$ cat src/rtl/reg_seq_pkg.sv
// Shared types and port indices for the register-access sequencer.
package reg_seq_pkg;

   typedef enum logic [2:0] {
      IDLE,
      ACQ,
      OPV,
      WB,
      COMMIT,
      REL
   } seq_state_e;

   localparam int PORT_RS   = 0;
   localparam int PORT_RT   = 1;
   localparam int PORT_RD   = 2;
   localparam int SEQ_PORTS = 3;

endpackage

$ cat src/rtl/reg_access_sequencer.sv
// Per-issue-slot lock/operand sequencer for one 3-port slice of the locked register file.
// Optional acquire watchdog enabled by defining REG_SEQ_TIMEOUT_EN.
module reg_access_sequencer
   import reg_seq_pkg::*;
#(
   parameter int NUM_PHY_REGS = 32,
   parameter int ID_WIDTH     = 8,
   parameter int ACQ_TIMEOUT  = 64,
   localparam int AW          = $clog2(NUM_PHY_REGS)
) (
   input  logic                 clk,
   input  logic                 rst,
   input  logic                 issue_valid,
   output logic                 issue_ready,
   input  logic [AW-1:0]        issue_rs,
   input  logic [AW-1:0]        issue_rt,
   input  logic [AW-1:0]        issue_rd,
   input  logic                 issue_rs_en,
   input  logic                 issue_rt_en,
   input  logic                 issue_rd_en,
   input  logic [ID_WIDTH-1:0]  issue_id,
   output logic                 op_valid,
   input  logic                 op_ready,
   output logic [31:0]          op_rs_data,
   output logic [31:0]          op_rt_data,
   input  logic                 wb_valid,
   input  logic [31:0]          wb_data,
   output logic [AW-1:0]        port_addr         [SEQ_PORTS],
   output logic [SEQ_PORTS-1:0] port_req_read,
   output logic [SEQ_PORTS-1:0] port_req_write,
   output logic [SEQ_PORTS-1:0] port_write_commit,
   output logic [SEQ_PORTS-1:0] port_release,
   output logic [ID_WIDTH-1:0]  port_issue_id     [SEQ_PORTS],
   output logic [31:0]          port_wdata        [SEQ_PORTS],
   input  logic [31:0]          port_rdata        [SEQ_PORTS],
   input  logic [SEQ_PORTS-1:0] port_grant,
   output logic                 err_timeout
);

   seq_state_e state_q, state_d;

   logic [AW-1:0]        addr_q [SEQ_PORTS];
   logic [SEQ_PORTS-1:0] en_q;
   logic [ID_WIDTH-1:0]  id_q;
   logic [SEQ_PORTS-1:0] got_q;
   logic [31:0]          cap_q  [PORT_RD];
   logic [31:0]          result_q;

   logic                 accept;
   logic                 req_active;
   logic [SEQ_PORTS-1:0] req;
   logic [SEQ_PORTS-1:0] got_now;
   logic                 all_got;
   logic                 acq_expire;
   logic [SEQ_PORTS-1:0] rel_mask;
   logic                 unused_rdata;

   assign accept     = (state_q == IDLE) && issue_valid;
   assign req_active = (state_q == ACQ) || (state_q == OPV) || (state_q == WB) || (state_q == COMMIT);
   assign req        = req_active ? en_q : '0;
   // A grant arriving this cycle counts, so the last grant moves to OPV on the next edge.
   assign got_now    = got_q | (port_grant & req);
   assign all_got    = &(got_now | ~en_q);

   // The rd port is write-only; its read data is never consumed.
   assign unused_rdata = ^port_rdata[PORT_RD];

   // NOTE: sequential state uses non-blocking assignments so every register samples pre-edge values.
   always_ff @(posedge clk) begin
      if (rst) state_q <= IDLE;
      else     state_q <= state_d;
   end

   always_ff @(posedge clk) begin
      if (rst) begin
         for (int p = 0; p < SEQ_PORTS; p++) addr_q[p] <= '0;
         en_q     <= '0;
         id_q     <= '0;
         result_q <= '0;
      end else begin
         if (accept) begin
            addr_q[PORT_RS] <= issue_rs;
            addr_q[PORT_RT] <= issue_rt;
            addr_q[PORT_RD] <= issue_rd;
            en_q            <= {issue_rd_en, issue_rt_en, issue_rs_en};
            id_q            <= issue_id;
         end
         if ((state_q == WB) && wb_valid) result_q <= wb_data;
      end
   end

   for (genvar p = 0; p < SEQ_PORTS; p++) begin : g_port
      always_ff @(posedge clk) begin
         if (rst || accept)                                    got_q[p] <= 1'b0;
         else if ((state_q == ACQ) && port_grant[p] && req[p]) got_q[p] <= 1'b1;
      end

      if (p != PORT_RD) begin : g_cap
         // Operands are cleared on accept so an unused source reads as zero.
         always_ff @(posedge clk) begin
            if (rst || accept)
               cap_q[p] <= '0;
            else if ((state_q == ACQ) && !got_q[p] && port_grant[p] && req[p])
               cap_q[p] <= port_rdata[p];
         end
      end
   end

`ifdef REG_SEQ_TIMEOUT_EN
   localparam int TW = $clog2(ACQ_TIMEOUT + 1);

   logic [TW-1:0] acq_cnt_q;
   logic          timed_out_q;

   assign acq_expire = (state_q == ACQ) && (acq_cnt_q == TW'(ACQ_TIMEOUT - 1));

   always_ff @(posedge clk) begin
      if (rst || accept) begin
         acq_cnt_q   <= '0;
         timed_out_q <= 1'b0;
      end else if (state_q == ACQ) begin
         acq_cnt_q <= acq_cnt_q + 1'b1;
         if (acq_expire && !all_got) timed_out_q <= 1'b1;
      end
   end

   // An abandoned acquire only hands back the locks it actually obtained.
   assign rel_mask    = timed_out_q ? got_q : en_q;
   assign err_timeout = (state_q == REL) && timed_out_q;
`else
   logic unused_cfg;

   assign unused_cfg  = (ACQ_TIMEOUT != 0);
   assign acq_expire  = 1'b0;
   assign rel_mask    = en_q;
   assign err_timeout = 1'b0;
`endif

   assign op_rs_data = cap_q[PORT_RS];
   assign op_rt_data = cap_q[PORT_RT];

   // NOTE: every combinational output gets a default first so no path infers a latch.
   always_comb begin
      state_d           = state_q;
      issue_ready       = 1'b0;
      op_valid          = 1'b0;
      port_req_read     = {1'b0, req[PORT_RT], req[PORT_RS]};
      port_req_write    = {req[PORT_RD], 2'b00};
      port_write_commit = '0;
      port_release      = '0;
      for (int p = 0; p < SEQ_PORTS; p++) begin
         port_addr[p]     = (state_q != IDLE) ? addr_q[p] : '0;
         port_issue_id[p] = (state_q != IDLE) ? id_q : '0;
         port_wdata[p]    = '0;
      end

      unique case (state_q)
         IDLE: begin
            issue_ready = 1'b1;
            if (issue_valid) state_d = ACQ;
         end
         ACQ: begin
            if (all_got)         state_d = OPV;
            else if (acq_expire) state_d = REL;
         end
         OPV: begin
            op_valid = 1'b1;
            if (op_ready) state_d = en_q[PORT_RD] ? WB : REL;
         end
         WB: begin
            if (wb_valid) state_d = COMMIT;
         end
         COMMIT: begin
            port_write_commit[PORT_RD] = 1'b1;
            port_wdata[PORT_RD]        = result_q;
            state_d                    = REL;
         end
         REL: begin
            port_release = rel_mask;
            state_d      = IDLE;
         end
         default: state_d = IDLE;
      endcase
   end

endmodule
$ cat config.mk
export PLATFORM = ihp-sg13g2
export DESIGN_NAME = reg_access_sequencer
export DESIGN_NICKNAME = d
export VERILOG_FILES = /design/src/rtl/reg_seq_pkg.sv /design/src/rtl/reg_access_sequencer.sv
export SDC_FILE = /design/constraint.sdc
export NUM_CORES = 1
export LEC_CHECK = 0
export ABC_AREA = 1
export BUFFER_PORTS_ARGS = -buffer_cell sg13g2_buf_2
export CORE_MARGIN = 22
export CORE_UTILIZATION = 46
export CTS_BUF_LIST = sg13g2_buf_8 sg13g2_buf_16
export CTS_CLUSTER_DIAMETER = 80
export CTS_CLUSTER_SIZE = 7
export DETAILED_ROUTE_END_ITERATION = 8
export PLACE_DENSITY = 0.9
export SYNTH_ARGS = -nofsm -noshare
export SYNTH_HDL_FRONTEND = slang
export SYNTH_SLANG_ARGS = --single-unit
$ cat constraint.sdc
create_clock -name clk -period 1.4 [get_ports clk]
set_input_delay 0.28 -clock clk [delete_from_list [all_inputs] [get_ports clk]]
set_output_delay 0.28 -clock clk [all_outputs]
set_load 0.005 [all_outputs]
==> results.yml, run 1 <==
run_status:
  outcome: "finished, violations left"
  violations: "max-fanout violations, negative setup slack"
worst_hold_path:
  hold_path_startpoint: "rst"
  hold_class: "in2reg"
  min_path_cells: 2
  hold_end: "state_q[2]"
drt:
  drt_first_pass_iters: 4
  routedWlPerCell_microns: 24.60
  vias: 5632
  wirelength_microns: 30120
  drt_iter0_drc: 254
  vias_per_cell: 4.601
  remaining_drc_errors: 0
  ant_nets: 0
sta:
  rsz0062_at_grt: "true"
  drv_slew: 0
  timing.fmax_mhz: 712.1
  fin_crit_sh_pct: 100.3
  finalClockSkew_ps: 5.306
  worst_slack_ps: -4.332
  whs_ps: 89.82
  final_hold_viol_count: 0
  slew_headroom_pct: 92.41
  fin_crit_ps: 1404
  drv_fanout: 1
  setup_viol: 1
  tightestPinTransition_ps: 190.4
clock_network:
  h-tree-depth: 5
  clk_pin_slew_ps: 20
  cts_max_path_buffers: 3
  numCtsBuffers: 49
  cts_hold_buf: 0
  clk_latency_ps: 360
  cts_root_buf: "buf_8"
  cts_tree: "built"
  cts_sinks: 128
logic_synthesis:
  synthSimpleGateAreaFrac_pct: 13.79
  ys_ff_latch: 128
  synthTopCellsByArea: "dfrbpq_1, o21ai_1, buf_1"
  yosysSeqAreaShare_pct: 56.40
  netlist.area_leader.share_pct: 56.40
  synth_compound_area_share_pct: 13.43
  ys_types: 23
  syn_inst: 744
  synthMuxAreaShare_pct: 0
  synth_comb_area_leader: "buffers and inverters"
  synth_top_area_cell: "dfrbpq_1"
  yosys_warnings: 1
  synth_area_sq_um: 11120
  syn_avg_cell_area_sq_um: 14.94
  synthXorXnorAreaFrac_pct: 0
critical_path:
  r2r_cells: 14
  cp.required_ps: 1120
  reg2reg_slack_ps: 50
  cp-start-kind: "flop"
  crit_chain: "inv_2, nor3_2, buf_2, inv_8, buf_8, nor2_1, buf_2"
  cp-end-kind: "output port"
  crit_type: "reg2out"
  critPathTopFamily: "buffers and inverters"
  crit_buf_inv: 5
  setup.worst_path.start: "state_q[2]"
  reg2reg_from: "state_q[2]"
  crit_path_frequent_cell: "buf_2"
  cpPeakStageDelay_ps: 200
  cp_slowest_cell: "dfrbpq_2"
  cp_max_fo: 8
  r2r-end: "got_q[0]"
  arrival_ps: 1120
power:
  leakage_nw: 558.1
  cellPowerDensity_nw_per_um2: 663.7
  ir_drop_v: 0.01342
finish:
  layout-drive-gt1-share_pct: 33.82
  syn2layout_area_growth_pct: 48.84
  mostFrequentLayoutCells: "buf_2, inv_1, tiehi"
  fillCellCount: 1084
  final_common_cell: "buf_2"
  fin_nets: 1388
  diodes: 0
  fin_cells: 1224
  stdcell_area_sq_um: 16550
grt:
  grtUsageTotal_pct: 9.304
  grt_pass1_vias: 5613
  grt_antenna_before_repair: 0
  grt_max_degree: 17
  gr-total-overflow: 0
  grt_pass1_wl_microns: 40850
placement:
  globalplace.congestion: 0.6118
  dp_cells: 1151
  placement.io_buffers: 273
  dp_hpwl_microns: 24080
  dpl-instance-area_sq_um: 14430
floorplanning:
  taps: 0
  die_area_sq_um: 39790
  core_sq_um: 23440
  pin_count: 376
  rows: 40
  initial_core_util_pct: 47.43
  die_width_microns: 199.5
  die_h_microns: 199.5
run:
  drv_cap: 0
[cell families (layout without fill, tap and decap cells)]
logic type,Yosys count,in the layout
buf+inv,258,542
other cells,2,198
simple gates,192,192
flops,128,128
compound gates,164,164
[per-layer routing]
metal   track usage (%)  wire, microns
Metal2            24.63          17650
Metal3            13.76          11890
Metal5                0              0
Metal4          0.09017            567
[Yosys cell counts (all sizes together)]
master and n:
inv 137, dfrbpq 128, o21ai 123, buf 121, nand2 100, nor2 51, a21oi 39, nor2b 24
nand3 12, nor3 5, a21o 1, a22oi 1, tiehi 1, tielo 1
[sequential cells by signal (all words and copies together) (netlist names)]
signal,count
state_q,3
en_q,3
cap_q,64
addr_q,15
id_q,8
result_q,32
got_q,3
[what timing repair did]
action / 4_1_cts / 5_1_grt
pin swaps: 0 / 5
setup endpoints to repair: 106 / 135
setup buffers: 3 / 21
resized for setup: 29 / 55
cloned: 0 / 0
[how the worst max path moves through the flow]
stage | endpoint | slack (ps) | depth (start not counted)
final | port_wdata[28] | -4 | 7
after global routing | got_q[0] | -60 | 14
after CTS | port_wdata[31] | 2 | 7
after detailed placement | cap_q[0][10] | -50 | 11
after global placement | cap_q[1][12] | 30 | 11
after floorplan | cap_q[0][0] | 110 | 11
[final cells by class]
type / count / area, sq um / share of cell area (%)
Sequential cell: 128 / 6276 / 37.92
Timing Repair Buffer: 356 / 3415 / 20.63
Multi-Input combinational cell: 356 / 3143 / 18.99
Clock buffer: 49 / 1504 / 9.089
Tie cell: 198 / 1437 / 8.683
Inverter: 137 / 774.7 / 4.682
[metrics by stage]
step | power, mW | setup TNS, ps | utilization [%] | worst slack [ps]
after floorplan | 5.785 | 0 | - | 111.9
after global placement | 6.067 | 0 | 61.56 | 31.49
after detailed placement | 6.096 | -321.8 | 61.56 | -50.74
after CTS | 10.92 | 0 | 68.61 | 1.512
after global routing | 11.32 | -2935 | 70.60 | -62.24
final | 10.98 | -4.332 | 70.60 | -4.332
[power by group]
group / internal (mW) / switching, mW
clock network: 3.38 / 1.33
logic: 0.474 / 0.577
registers: 5.17 / 0.0551
Power figures use the tool's default switching activity.
==> run 2, diff against run 1 <==
- SKIP_LAST_GASP: not set -> 1
- clock period: 1.4 -> 1.55 ns (I/O delays scaled with it)
==> results.yml, run 2 (synthesis gave the netlist of run 1 again) <==
floorplanning:
  taps: 0
  die_area_sq_um: 39790
  die_width_microns: 199.5
  rows: 40
  die_h_microns: 199.5
  pin_count: 376
  initial_core_util_pct: 47.43
  core_sq_um: 23440
sta:
  setup_viol: 0
  fin_crit_sh_pct: 94.66
  timing.fmax_mhz: 681.6
  final_hold_viol_count: 0
  fin_crit_ps: 1467
  slew_headroom_pct: 91.02
  finalClockSkew_ps: 7.351
  tightestPinTransition_ps: 225.1
  setup_tns_ps: 0
  drv_slew: 0
  drv_fanout: 1
critical_path:
  cp_max_fo: 7
  r2r_cells: 13
  crit_cells: 6
  crit_buf_inv: 4
  cp-end-kind: "output port"
  cpPeakStageDelay_ps: 210
  cp-start-kind: "flop"
  crit_type: "reg2out"
  cp_slowest_cell: "dfrbpq_2"
  crit_chain: "inv_2, nor3_2, inv_4, buf_8, nor2_1, buf_2"
  critPathTopFamily: "buffers and inverters"
  cp.required_ps: 1240
  arrival_ps: 1160
drt:
  wl_metal4_microns: 574
  drt_iter0_drc: 348
  remaining_drc_errors: 0
  highest_layer: "Metal4"
  routedWlPerCell_microns: 24.41
  metal2_length_microns: 17440
  ant_nets: 0
  vias: 5577
  drt_first_pass_iters: 5
  vias_per_cell: 4.575
  wirelength_microns: 29760
  wl_metal3_microns: 11740
finish:
  final_common_cell: "buf_2"
  reg_top3: "cap_q (64), result_q (32), addr_q (15)"
  fin_cells: 1219
  diodes: 0
  syn2layout_area_growth_pct: 46.25
  layout-drive-gt1-share_pct: 30.93
  mostFrequentLayoutCells: "buf_2, inv_1, tiehi"
  largest_reg_flops: 64
  fin_nets: 1383
  largest_register: "cap_q"
grt:
  grt_antenna_before_repair: 0
  grt_pass1_vias: 5697
  grtUsageTotal_pct: 9.583
  grt_max_degree: 17
  gr-total-overflow: 0
  grt_pass1_wl_microns: 41710
clock_network:
  clk_latency_ps: 370
  cts_max_path_buffers: 3
  cts_sinks: 128
  clk_pin_slew_ps: 20
  cts_hold_buf: 0
  numCtsBuffers: 49
  cts_root_buf: "buf_8"
  cts_tree: "built"
  h-tree-depth: 5
power:
  ir_drop_v: 0.008098
  cellPowerDensity_nw_per_um2: 604.0
  leakage_nw: 570.5
worst_hold_path:
  hold_class: "in2reg"
  min_path_cells: 2
placement:
  dp_hpwl_microns: 24120
  dp_cells: 1150
  globalplace.congestion: 0.6176
  placement.io_buffers: 273
run:
  drv_cap: 0
run_status:
  violations: "max-fanout violations"
  outcome: "finished, violations left"
-- run 2: cell types whose count changed in the layout (fill, tap and decap cells not counted), moves of 3 or more --
| cell | previous run | this run |
|---|---|---|
| nor2b_2 | 5 | 2 |
| buf_1 | 48 | 52 |
| nor2b_1 | 19 | 22 |
| buf_8 | 43 | 40 |
| nor2_2 | 34 | 9 |
| nor2_1 | 17 | 42 |
-- run 2: timing repair --
item,CTS,global route
gates resized for setup,10,30
setup buffers,3,17
pin swaps,1,7
setup endpoints to repair,61,110
-- run 2: worst paths after layout --
kind,startpoint,end,slack [ps]
setup / recovery,state_q[2],port_wdata[20],80
hold / removal,rst,state_q[1],90
setup reg to reg,state_q[2],cap_q[0][31],150
hold reg to reg,result_q[14],result_q[14],280
-- run 2: area by class of cell --
type / count / area, sq um
tie cells: 198 / 1437
inverters: 137 / 767.5
multi-input cells: 356 / 3041
repair buffers: 351 / 3235
flip-flops and latches: 128 / 6276
fillers: 1101 / 7181
clock buffers: 49 / 1504
-- run 2: per-layer routing --
layer / vias up / GRT usage (%)
Metal2: 2428 / 26.06
Metal3: 88 / 13.71
Metal1: 3061 / -
Metal4: 0 / 0
Metal5: - / 0
-- run 2: worst register-to-register path, stage by stage, from the launching register on --
cell	delay, ps
dfrbpq_2	210
inv_2	40
nor3_2	160
nor2_2	80
nand2_2	70
inv_4	40
nor2_2	60
nand3_1	130
nor2_2	110
nand2_2	70
buf_4	90
buf_1	70
buf_1	60
o21ai_1	90
-- run 2: where the power goes --
part / switching, mW / internal (mW) / total [mW]
clock network: 1.21 / 3.05 / 4.26
registers: 0.0483 / 4.67 / 4.72
logic: 0.495 / 0.351 / 0.846
total: 1.75 / 8.07 / 9.82
-- run 2: stage by stage --
stage / utilization, % / area [sq um] / hold slack, ps / setup WS, ps / total power, mW
4_1_cts: 68.13 / 15970 / 73.61 / 13.67 / 9.816
5_1_grt: 69.37 / 16260 / 75.44 / -24.11 / 10.14
3_3_place_gp: 61.44 / 14400 / 275.3 / 63.52 / 5.474
6_report: 69.37 / 16260 / 94.74 / 82.81 / 9.822
2_1_floorplan: - / 12540 / 265.5 / 261.9 / 5.226
3_5_place_dp: 61.47 / 14410 / 280.3 / -55.42 / 5.504
==> run 3, diff against run 2 <==
- MAX_ROUTING_LAYER: not set -> Metal4
- PLACE_DENSITY: 0.9 -> 0.89
- TNS_END_PERCENT: not set -> 10
==> results.yml, run 3 (synthesis gave the netlist of run 1 again) <==
placement:
  placement.io_buffers: 273
  dp_hpwl_microns: 24040
  dp_cells: 1150
  dpl-instance-area_sq_um: 14430
  globalplace.congestion: 0.7436
  place_ws_ps: 14.52
critical_path:
  cpPeakStageDelay_ps: 190
  cp-end-kind: "output port"
  cp.required_ps: 1240
  crit_chain: "buf_1, nor3_2, nor2_1, nand2_2, inv_4, nor2_1, buf_2"
  arrival_ps: 1230
  crit_buf_inv: 3
  cp_slowest_cell: "dfrbpq_2"
  r2r_cells: 12
  cp-start-kind: "flop"
  critPathTopFamily: "simple AND/OR/NAND/NOR gates"
  cp_max_fo: 4
  crit_cells: 7
  crit_path_frequent_cell: "nor2_1"
  crit_type: "reg2out"
worst_hold_path:
  hold_class: "in2reg"
  min_path_cells: 2
run_status:
  violations: "max-fanout violations"
  outcome: "finished, violations left"
finish:
  fin_nets: 1370
  reg_top3: "cap_q (64), result_q (32), addr_q (15)"
  fin_cells: 1206
  final_common_cell: "buf_2"
  layout-drive-gt1-share_pct: 31.09
  final_core_util_pct: 68.72
  mostFrequentLayoutCells: "buf_2, inv_1, tiehi"
  largest_register: "cap_q"
  stdcell_area_sq_um: 16110
  fillCellCount: 1092
  syn2layout_area_growth_pct: 44.89
  diodes: 0
  largest_reg_flops: 64
clock_network:
  cts_hold_buf: 0
  cts_max_path_buffers: 3
  cts_root_buf: "buf_8"
  cts_tree: "built"
  numCtsBuffers: 49
  clk_latency_ps: 360
  h-tree-depth: 5
  clk_pin_slew_ps: 20
  cts_sinks: 128
power:
  clockPowerShare_pct: 43.3
  p_total_mw: 9.800
  comb_power_share_pct: 8.6
  pwr-share-seq_pct: 48.2
  p_sw_share_pct: 17.76
  leakage_nw: 583.0
  cellPowerDensity_nw_per_um2: 608.3
  ir_drop_v: 0.01629
  p_int_mw: 8.059
  p_sw_mw: 1.740
floorplanning:
  die_h_microns: 199.5
  die_width_microns: 199.5
  taps: 0
  initial_core_util_pct: 47.43
  core_sq_um: 23440
  rows: 40
  die_area_sq_um: 39790
  pin_count: 376
sta:
  finalClockSkew_ps: 2.488
  fin_crit_ps: 1537
  whs_ps: 99.57
  fin_crit_sh_pct: 99.18
  drv_fanout: 1
  timing.fmax_mhz: 650.5
  worst_slack_ps: 12.71
  drv_slew: 0
  final_hold_viol_count: 0
  setup_viol: 0
  rsz0062_at_grt: "true"
  setup_tns_ps: 0
  slew_headroom_pct: 88.95
  tightestPinTransition_ps: 277.0
drt:
  remaining_drc_errors: 0
  routedWlPerCell_microns: 24.78
  ant_nets: 0
  drt_first_pass_iters: 4
  vias_per_cell: 4.590
  wirelength_microns: 29880
  vias: 5536
  drt_iter0_drc: 283
grt:
  grt_pass1_wl_microns: 41840
  grt_pass1_vias: 5660
  gr-total-overflow: 0
  grt_antenna_before_repair: 0
  grtUsageTotal_pct: 13.28
  grt_max_degree: 17
run:
  drv_cap: 0
## run 3: cell types whose count changed in the layout (fill, tap and decap cells not counted), sizes merged
cell / delta
buf: -13
## run 3: power groups by stage
stage	combinational [mW]	clock, mW	sequential (mW)
floorplan	0.496	0	4.73
global placement	0.736	0	4.74
detailed placement	0.756	0	4.75
CTS	0.793	4.30	4.72
global route	0.929	4.46	4.73
finish	0.839	4.24	4.72
## run 3: what timing repair did
item | CTS | global route
pin swaps | 0 | 1
setup endpoints to repair | 71 | 112
setup buffers | 0 | 7
resized for setup | 13 | 17
## run 3: final timing paths
path	start	end	slack [ps]
worst min register to register	addr_q[0][9]	addr_q[0][9]	280
worst max register to register	state_q[2]	cap_q[0][4]	80
worst max-delay path	state_q[2]	port_req_write[2]	10
worst min-delay path	rst	state_q[1]	100
## run 3: cell type report
type | count | area (sq um) | area share [%]
Clock buffer | 49 | 1504 | 9.337
Inverter | 137 | 763.9 | 4.742
Multi-Input combinational cell | 356 | 3059 | 18.99
Sequential cell | 128 | 6276 | 38.96
Tie cell | 198 | 1437 | 8.920
Timing Repair Buffer | 338 | 3070 | 19.06
## run 3: per-layer routing
| layer | vias up | track usage [%] | wire, microns |
|---|---|---|---|
| Metal5 | - | - | 0 |
| Metal4 | 0 | 0.2142 | 611 |
| Metal3 | 96 | 13.76 | 11620 |
| Metal2 | 2397 | 25.72 | 17650 |
| Metal1 | 3043 | - | - |
